**config.mk**
```make
export PLATFORM = asap7
export DESIGN_NAME = mc_controller_hs
export DESIGN_NICKNAME = d
export VERILOG_FILES = /design/src/rtl/mc_controller_hs.sv
export SDC_FILE = /design/constraint.sdc
export NUM_CORES = 1
export LEC_CHECK = 0
export BUFFER_PORTS_ARGS = -buffer_cell BUFx2_ASAP7_75t_R
export CELL_PAD_IN_SITES_DETAIL_PLACEMENT = 1
export CELL_PAD_IN_SITES_GLOBAL_PLACEMENT = 2
export CORE_UTILIZATION = 28
export CORNER = WC
export DETAILED_ROUTE_END_ITERATION = 6
export MAX_ROUTING_LAYER = M5
export PLACE_DENSITY_LB_ADDON = 0.25
export SKIP_LAST_GASP = 1
export SYNTH_ARGS = -nofsm -noshare
export SYNTH_HDL_FRONTEND = slang
export SYNTH_SLANG_ARGS = --single-unit
export TNS_END_PERCENT = 50
```
**constraint.sdc**
```tcl
# times in ps, capacitances in fF
create_clock -name clk -period 430 [get_ports clk]
set_clock_uncertainty 5 [all_clocks]
set_input_delay 86 -clock clk [delete_from_list [all_inputs] [get_ports clk]]
set_output_delay 86 -clock clk [all_outputs]
set_load 10 [all_outputs]
```
**src/rtl/mc_controller_hs.sv**
```systemverilog
// Multicycle control FSM for the accumulator CPU datapath.
// Drives a req/ack memory with wait states and has a watchdog that parks it in ERR.
module mc_controller_hs #(
    parameter int ACC_SEL_W = 2,
    parameter int ALU_OP_W  = 2,
    parameter int WAIT_MAX  = 15
) (
    input  logic                 clk,
    input  logic                 rst,
    input  logic                 start,
    input  logic [3:0]           ir_op,
    input  logic [2:0]           ir_lo,
    input  logic [2:0]           czn,
    input  logic                 mem_ack,
    output logic                 done,
    output logic                 err,
    output logic                 mem_req,
    output logic                 mem_we,
    output logic                 addr_sel,
    output logic                 pc_inc,
    output logic                 pc_ld,
    output logic                 ir_we,
    output logic                 tr_we,
    output logic                 a_we,
    output logic                 b_we,
    output logic                 b_src,
    output logic                 a_zero,
    output logic                 b_zero,
    output logic [ALU_OP_W-1:0]  alu_op,
    output logic                 alu_we,
    output logic                 czn_we,
    output logic [ACC_SEL_W-1:0] acc_sel,
    output logic                 acc_we
);

    localparam int CNT_W = $clog2(WAIT_MAX + 1);

    localparam logic [ALU_OP_W-1:0]  OP_ADD = '0;
    localparam logic [ALU_OP_W-1:0]  OP_AND = ALU_OP_W'(1);
    localparam logic [ALU_OP_W-1:0]  OP_NOT = ALU_OP_W'(2);
    localparam logic [ACC_SEL_W-1:0] ASEL_1 = ACC_SEL_W'(1);
    localparam logic [ACC_SEL_W-1:0] ASEL_2 = ACC_SEL_W'(2);

    typedef enum logic [3:0] {
        S_IDLE,
        S_START,
        S_FETCH,
        S_DECODE,
        S_OPND,
        S_BRANCH,
        S_LDOPS,
        S_CALC16,
        S_WB16,
        S_LDACC,
        S_CALC,
        S_WRACC,
        S_ERR
    } state_t;

    state_t           state_q, state_d;
    logic [CNT_W-1:0] cnt_q, cnt_d;

    logic op_mem;
    logic op_br;
    logic op_nop;
    logic op_halt;
    logic op_acc;
    logic op_sta;
    logic br_take;
    logic wd_exp;
    logic unused_lo;

    assign op_br     = (ir_op[3:1] == 3'b110);
    assign op_mem    = !ir_op[3] || op_br;
    assign op_nop    = (ir_op == 4'b1110);
    assign op_halt   = (ir_op == 4'b1111);
    assign op_acc    = (ir_op[3:2] == 2'b10);
    assign op_sta    = (ir_op[2:1] == 2'b01);
    assign unused_lo = ir_lo[0];

    // Last permitted wait cycle: no ack now means the access is abandoned.
    assign wd_exp = (cnt_q == CNT_W'(WAIT_MAX - 1));

    always_comb begin
        br_take = 1'b0;
        unique case (ir_lo[2:1])
            2'b00: br_take = 1'b1;
            2'b01: br_take = czn[2];
            2'b10: br_take = czn[1];
            2'b11: br_take = czn[0];
            default: br_take = 1'b0;
        endcase
    end

    always_ff @(posedge clk or posedge rst) begin
        if (rst) begin
            state_q <= S_IDLE;
            cnt_q   <= '0;
        end else begin
            state_q <= state_d;
            cnt_q   <= cnt_d;
        end
    end

    always_comb begin
        state_d  = state_q;
        done     = 1'b0;
        err      = 1'b0;
        mem_req  = 1'b0;
        mem_we   = 1'b0;
        addr_sel = 1'b0;
        pc_inc   = 1'b0;
        pc_ld    = 1'b0;
        ir_we    = 1'b0;
        tr_we    = 1'b0;
        a_we     = 1'b0;
        b_we     = 1'b0;
        b_src    = 1'b0;
        a_zero   = 1'b0;
        b_zero   = 1'b0;
        alu_op   = OP_ADD;
        alu_we   = 1'b0;
        czn_we   = 1'b0;
        acc_sel  = '0;
        acc_we   = 1'b0;

        unique case (state_q)
            S_IDLE: begin
                done = 1'b1;
                if (start) state_d = S_START;
            end
            S_START: begin
                if (!start) state_d = S_FETCH;
            end
            S_FETCH: begin
                mem_req  = 1'b1;
                addr_sel = 1'b1;
                if (mem_ack) begin
                    ir_we   = 1'b1;
                    pc_inc  = 1'b1;
                    state_d = S_DECODE;
                end else if (wd_exp) begin
                    state_d = S_ERR;
                end
            end
            S_DECODE: begin
                unique case (1'b1)
                    op_mem:  state_d = S_OPND;
                    op_nop:  state_d = S_FETCH;
                    op_halt: state_d = S_IDLE;
                    op_acc: begin
                        acc_sel = ASEL_1;
                        b_we    = 1'b1;
                        state_d = S_LDACC;
                    end
                    default: state_d = S_IDLE;
                endcase
            end
            S_OPND: begin
                mem_req  = 1'b1;
                addr_sel = 1'b1;
                if (mem_ack) begin
                    tr_we   = 1'b1;
                    pc_inc  = 1'b1;
                    state_d = op_br ? S_BRANCH : S_LDOPS;
                end else if (wd_exp) begin
                    state_d = S_ERR;
                end
            end
            S_BRANCH: begin
                pc_ld   = br_take;
                state_d = S_FETCH;
            end
            S_LDOPS: begin
                mem_req = 1'b1;
                if (mem_ack) begin
                    b_src   = 1'b1;
                    b_we    = 1'b1;
                    a_we    = 1'b1;
                    acc_sel = ASEL_1;
                    state_d = S_CALC16;
                end else if (wd_exp) begin
                    state_d = S_ERR;
                end
            end
            S_CALC16: begin
                alu_we = 1'b1;
                unique case (ir_op[2:1])
                    2'b00: begin
                        a_zero = 1'b1;
                        czn_we = 1'b1;
                    end
                    2'b01: b_zero = 1'b1;
                    2'b10: czn_we = 1'b1;
                    2'b11: begin
                        czn_we = 1'b1;
                        alu_op = OP_AND;
                    end
                    default: alu_op = OP_ADD;
                endcase
                state_d = S_WB16;
            end
            S_WB16: begin
                if (op_sta) begin
                    mem_req = 1'b1;
                    mem_we  = 1'b1;
                    if (mem_ack) begin
                        state_d = S_FETCH;
                    end else if (wd_exp) begin
                        state_d = S_ERR;
                    end
                end else begin
                    acc_we  = 1'b1;
                    acc_sel = ASEL_1;
                    state_d = S_FETCH;
                end
            end
            S_LDACC: begin
                acc_sel = ASEL_2;
                a_we    = 1'b1;
                state_d = S_CALC;
            end
            S_CALC: begin
                alu_we = 1'b1;
                unique case (ir_op[1:0])
                    2'b00: b_zero = 1'b1;
                    2'b01: czn_we = 1'b1;
                    2'b10: begin
                        czn_we = 1'b1;
                        alu_op = OP_AND;
                    end
                    2'b11: begin
                        czn_we = 1'b1;
                        alu_op = OP_NOT;
                    end
                    default: alu_op = OP_ADD;
                endcase
                state_d = S_WRACC;
            end
            S_WRACC: begin
                acc_sel = ASEL_1;
                acc_we  = 1'b1;
                state_d = S_FETCH;
            end
            S_ERR: begin
                err  = 1'b1;
                done = 1'b1;
                if (start) state_d = S_START;
            end
            default: state_d = S_IDLE;
        endcase

        // Counts unacknowledged cycles of the current access only.
        cnt_d = (mem_req && !mem_ack) ? cnt_q + CNT_W'(1) : '0;
    end

endmodule
```
==> impl_metrics.env, run 1 <==
export IMPL_startpoint="state_q[3]"
export IMPL_cp_end_kind="output port"
export IMPL_layout_commonest_cell="BUFx2"
export IMPL_nNetsFinal=205
export IMPL_root_buffer="BUFx2"
export IMPL_worstMarginPinSlew_ps=106
export IMPL_p_comb_frac=0.868
export IMPL_clk_latency_ps=54
export IMPL_outcome="finished, violations left"
export IMPL_yosysTopAreaCellShare=0.216
export IMPL_cts_buffers=3
export IMPL_rr_startpoint="state_q[3]"
export IMPL_die_x_um=9.09
export IMPL_yosys_cell_types_count=32
export IMPL_grt_ovfl_total=0
export IMPL_dr_first_iter_drc_count=23
export IMPL_fmax_ghz=2.14
export IMPL_synth_largest_area_cell="DFFASRHQNx1"
export IMPL_clock_path_buffers=2
export IMPL_relSlewSlack=0.668
export IMPL_synthToLayoutAreaGrowth_pct=57.7
export IMPL_layout_setup_ws_ps=-36.3
export IMPL_maxCapViolCount=0
export IMPL_ys_flop_type="DFFASRHQNx1"
export IMPL_crit_chain="BUFx3 > AND2x4 > AND3x1 > OR2x2 > OR2x6 > BUFx12f"
export IMPL_p_switching_uw=135
export IMPL_worstRegToRegCells=7
export IMPL_routedWlPerCell_um=1.57
export IMPL_synthesis_area_um2=14.1
export IMPL_hold_buffers=0
export IMPL_finalHoldViolations=0
export IMPL_cp_slowest_stage_delay_ps=111
export IMPL_rsz0062_at_grt="yes"
export IMPL_routed_via_density=5.65
export IMPL_cts_sinks=8
export IMPL_ys_async_sr_fraction=1.00
export IMPL_grt_use_total=0.0780
export IMPL_final_cell_mix="BUFx2, BUFx6f, AND2x2"
export IMPL_postPlaceCellArea_um2=19.5
export IMPL_period_minus_slack_ps=466
export IMPL_io_buffers=33
export IMPL_drc=0
export IMPL_grt_pass1_wl_um=621
export IMPL_grt_max_degree=10
export IMPL_yosys_warnings=1
export IMPL_power_density_nw_per_um2=12600
export IMPL_crit_slowest_cell="DFFASRHQNx1"
export IMPL_vias=1351
export IMPL_final_layout_size_suffix_gt1_frac=0.608
export IMPL_critical_path_class="register to output port"
export IMPL_fin_crit_sh=1.08
export IMPL_fin_area_um2=22.2
export IMPL_grt_pass1_vias=1403
export IMPL_final_setup_tns_ps=-468
export IMPL_seq_power_share=0.093
export IMPL_drt_pre_antenna_iters=3
export IMPL_gp_congestion=0.518
export IMPL_leakage_uw=0.352
export IMPL_yosys_top_cells_area="DFFASRHQNx1, AND2x2, NAND2x1"
export IMPL_io_pins=35
export IMPL_cts_reportedPaths_clkPinSlew_ps=23
export IMPL_ant_nets=0
export IMPL_irDropWorstVdd_uv=2150
export IMPL_maxSlewViolCount=0
export IMPL_wirelength_um=376
export IMPL_cp_arrival_ps=375
export IMPL_start_util=0.297
export IMPL_cts_tree="built"
export IMPL_yosys_register_bits=8
export IMPL_worst_path_max_fanout=4
export IMPL_postSynthCellCount=122
export IMPL_row_count=25
export IMPL_hold_class="primary input to async pin"
export IMPL_die_area_um2=82.6
export IMPL_cts_htree_levels=1
export IMPL_intPower_uw=145
export IMPL_die_y_um=9.09
export IMPL_seq_area_frac_synth=0.216
export IMPL_core_um2=47.4
export IMPL_start_kind="register"
export IMPL_dp_final_hpwl_um=316
export IMPL_required_ps=339
export IMPL_diodes=0
export IMPL_avgSynthCellArea_um2=0.115
export IMPL_switching_share=0.482
export IMPL_setup_viol=21
export IMPL_violations="setup timing"
export IMPL_p_clk_frac=0.039
logic make-up (layout without fill, tap and decap cells):
kind of cell / Yosys count / count (layout) / share of synthesized area
compound gates: 26 / 26 / 0.209
simple gates: 63 / 63 / 0.425
flops: 8 / 8 / 0.216
buf+inv: 21 / 81 / 0.113
xor+xnor: 3 / 3 / 0.0342
other cells: 1 / 8 / 0.00311
per-stage QoR:
| step | total power [uW] | instances | hold slack, ps | setup slack [ps] | util |
|---|---|---|---|---|---|
| 3_3_place_gp | 226 | 228 | 104 | -9.03 | 0.411 |
| 3_5_place_dp | 228 | 228 | 109 | -10.5 | 0.411 |
| 6_report | 281 | 239 | 48.0 | -36.3 | 0.468 |
| 2_1_floorplan | 191 | 129 | 79.0 | -32.1 | - |
| 5_1_grt | 290 | 239 | 50.2 | -46.4 | 0.468 |
| 4_1_cts | 270 | 236 | 49.0 | -35.9 | 0.455 |
flip-flops by register name, summed over array words and instances (netlist names):
register / flops
state_q: 4
cnt_q: 4
metal layers:
metal | part of all wire | track usage | up-vias | wire [um]
M1 | - | - | 546 | -
M7 | 0 | - | - | 0
M2 | 0.39 | 0.126 | 722 | 146
M6 | 0 | - | 0 | 0
M5 | 0.051 | 0.0249 | 0 | 19
M3 | 0.51 | 0.128 | 58 | 193
M4 | 0.043 | 0.0103 | 25 | 16
Yosys cell counts, types with 2 or more instances:
cell and instances:
NAND2x1 9, OA211x2 3, AND4x1 2, INVx1 12
AO32x1 3, OR2x2 7, DFFASRHQNx1 8, OAI21x1 3
NOR2x1 6, OA21x2 6, BUFx3 2, AND3x1 8
AOI21x1 2, OR4x1 3, AO21x1 6, AND2x2 16
BUFx2 3, BUFx6f 2, XOR2x2 2, OR3x1 7
worst max-delay path: cells and delay by family, from the launching register on:
family	cells	cell delay (ps)
AND/OR/NAND/NOR	4	137
buffers and inverters	2	72
flip-flops	1	111
worst paths after layout:
kind	to	slack (ps)
min reg2reg	cnt_q[2]	109
max	acc_sel[0]	-36
max in group asynchronous	state_q[2]	344
min in group clk	state_q[1]	93
min	state_q[0]	48
max reg2reg	state_q[0]	21
power by group through the flow:
| stage | sequential (uW) | combinational, uW | clock [uW] |
|---|---|---|---|
| 6_report | 26.0 | 244 | 11.0 |
| 2_1_floorplan | 26.1 | 165 | 0 |
| 3_5_place_dp | 28.3 | 199 | 0 |
| 5_1_grt | 26.4 | 252 | 11.8 |
| 4_1_cts | 26.0 | 233 | 11.1 |
| 3_3_place_gp | 28.3 | 198 | 0 |
area by class of cell:
cell class	instances	area, um2
Inverter	12	0.612
Timing Repair Buffer	66	6.55
Clock buffer	3	0.219
Tap cell	50	1.46
Tie cell	8	0.350
Fill cell	338	25.2
Sequential cell	8	3.03
Multi-Input combinational cell	92	9.97
what timing repair did:
| action | in CTS | in global routing |
|---|---|---|
| gates resized for setup | 44 | 13 |
| pin swaps | 9 | 4 |
| endpoints found under the setup margin | 20 | 21 |
| setup buffers | 5 | 3 |
| hold endpoints to repair | 0 | 0 |
(Power assumes the default switching activity.)
==> run 2, diff against run 1 <==
--- a/config.mk
+++ b/config.mk
@@ -7,2 +7,3 @@
 export LEC_CHECK = 0
+export ABC_CLOCK_PERIOD_IN_PS = 430
 export BUFFER_PORTS_ARGS = -buffer_cell BUFx2_ASAP7_75t_R
==> constraint.sdc (replaced) <==
# times in ps, capacitances in fF
create_clock -name clk -period 430 [get_ports clk]
set_clock_uncertainty 5 [all_clocks]
set_input_delay 43 -clock clk [delete_from_list [all_inputs] [get_ports clk]]
set_output_delay 43 -clock clk [all_outputs]
set_load 10 [all_outputs]
==> impl_metrics.env, run 2 (synthesized netlist as in run 1, its figures left out) <==
export IMPL_routed_via_density=5.59
export IMPL_worstMarginPinSlew_ps=102
export IMPL_fin_util=0.428
export IMPL_ant_nets=0
export IMPL_vias=1275
export IMPL_finalHoldViolations=0
export IMPL_m3_length_um=168
export IMPL_cts_sinks=8
export IMPL_layout_setup_ws_ps=-6.92
export IMPL_die_y_um=9.09
export IMPL_cts_tree="built"
export IMPL_wl_m4_um=24
export IMPL_io_buffers=33
export IMPL_required_ps=382
export IMPL_gp_congestion=0.524
export IMPL_final_setup_tns_ps=-25.8
export IMPL_reg_top3="cnt_q x4, state_q x4"
export IMPL_cp_end_kind="output port"
export IMPL_wirelength_um=364
export IMPL_grt_pass1_vias=1220
export IMPL_startpoint="state_q[3]"
export IMPL_grt_max_degree=10
export IMPL_final_layout_size_suffix_gt1_frac=0.579
export IMPL_cp_arrival_ps=389
export IMPL_critical_path_class="register to output port"
export IMPL_grt_pass1_wl_um=559
export IMPL_outcome="finished, violations left"
export IMPL_setup_viol=6
export IMPL_violations="setup timing"
export IMPL_nNetsFinal=194
export IMPL_clock_path_buffers=2
export IMPL_highest_layer="M5"
export IMPL_period_minus_slack_ps=437
export IMPL_leakage_uw=0.290
export IMPL_worst_path_max_fanout=6
export IMPL_dr_first_iter_drc_count=22
export IMPL_synthToLayoutAreaGrowth_pct=44.2
export IMPL_io_pins=35
export IMPL_drt_pre_antenna_iters=2
export IMPL_fmax_ghz=2.29
export IMPL_routedWlPerCell_um=1.60
export IMPL_dp_final_hpwl_um=297
export IMPL_rsz0062_at_grt="yes"
export IMPL_wl_m2_um=158
export IMPL_diodes=0
export IMPL_drc=0
export IMPL_die_area_um2=82.6
export IMPL_root_buffer="BUFx2"
export IMPL_grt_ovfl_total=0
export IMPL_clk_latency_ps=54
export IMPL_grt_use_total=0.0710
export IMPL_cts_buffers=3
export IMPL_start_util=0.297
export IMPL_fin_crit_sh=1.02
export IMPL_rr_startpoint="state_q[2]"
export IMPL_final_cell_mix="BUFx2, AND2x2, INVx1"
export IMPL_maxSlewViolCount=0
export IMPL_power_density_nw_per_um2=12400
export IMPL_row_count=25
export IMPL_irDropWorstVdd_uv=2360
export IMPL_core_um2=47.4
export IMPL_relSlewSlack=0.683
export IMPL_maxCapViolCount=0
export IMPL_start_kind="register"
export IMPL_hold_class="primary input to async pin"
export IMPL_die_x_um=9.09
export IMPL_cts_htree_levels=1
export IMPL_cts_reportedPaths_clkPinSlew_ps=22
export IMPL_layout_commonest_cell="BUFx2"
run 2: cell types whose count changed in the layout (fill, tap and decap cells not counted), sizes merged:
cell,previous run,this run
BUF,69,58
run 2: routing by layer:
layer  GRT usage  vias up
M4        0.0160       14
M7             -        -
M3         0.102       45
M2         0.132      692
M1             -      524
M6             -        0
M5        0.0162        0
run 2: cell type report:
cell class / count / area (um2)
Fill cell: 332 / 27.1
Multi-Input combinational cell: 92 / 9.84
Timing Repair Buffer: 55 / 4.84
Sequential cell: 8 / 3.03
Tap cell: 50 / 1.46
Inverter: 12 / 0.554
Tie cell: 8 / 0.350
Clock buffer: 3 / 0.219
run 2: worst paths after layout:
check / endpoint / cells after the start / slack, ps
worst max-delay path: czn_we / 6 / -7
worst min-delay path: cnt_q[1] / 2 / 3
worst max register to register: state_q[0] / 6 / 14
worst min register to register: cnt_q[2] / 2 / 106
max in group asynchronous: cnt_q[2] / 2 / 389
min in group clk: state_q[1] / 4 / 50
run 2: worst max-delay path, cell delays in order (launching register included):
cell and delay [ps]:
DFFASRHQNx1 121, INVx1 35, AND2x2 40, BUFx3 33
AO32x1 36, OA21x2 34, BUFx6f 34
run 2: timing repair:
action | 4_1_cts | 5_1_grt
endpoints found under the setup margin | 13 | 17
gates resized for setup | 21 | 11
hold buffers | 0 | 0
pin swaps | 1 | 5
setup buffers | 3 | 8
run 2: power breakdown:
part / switching [uW] / internal, uW
Combinational: 115 / 95.9
Sequential: 7.90 / 21.9
Clock: 5.22 / 5.53
Total: 128 / 123
run 2: metrics by stage:
stage / area (um2) / instances / worst slack (ps) / hold WS [ps] / power, uW
after CTS: 19.2 / 220 / -13.0 / 4.92 / 235
after detailed placement: 18.2 / 214 / 14.8 / 69.9 / 211
final: 20.3 / 228 / -6.92 / 3.43 / 252
after floorplan: 14.6 / 129 / -12.1 / 36.0 / 187
after global routing: 20.3 / 228 / -22.4 / 3.37 / 262
after global placement: 18.2 / 214 / 14.5 / 68.2 / 210
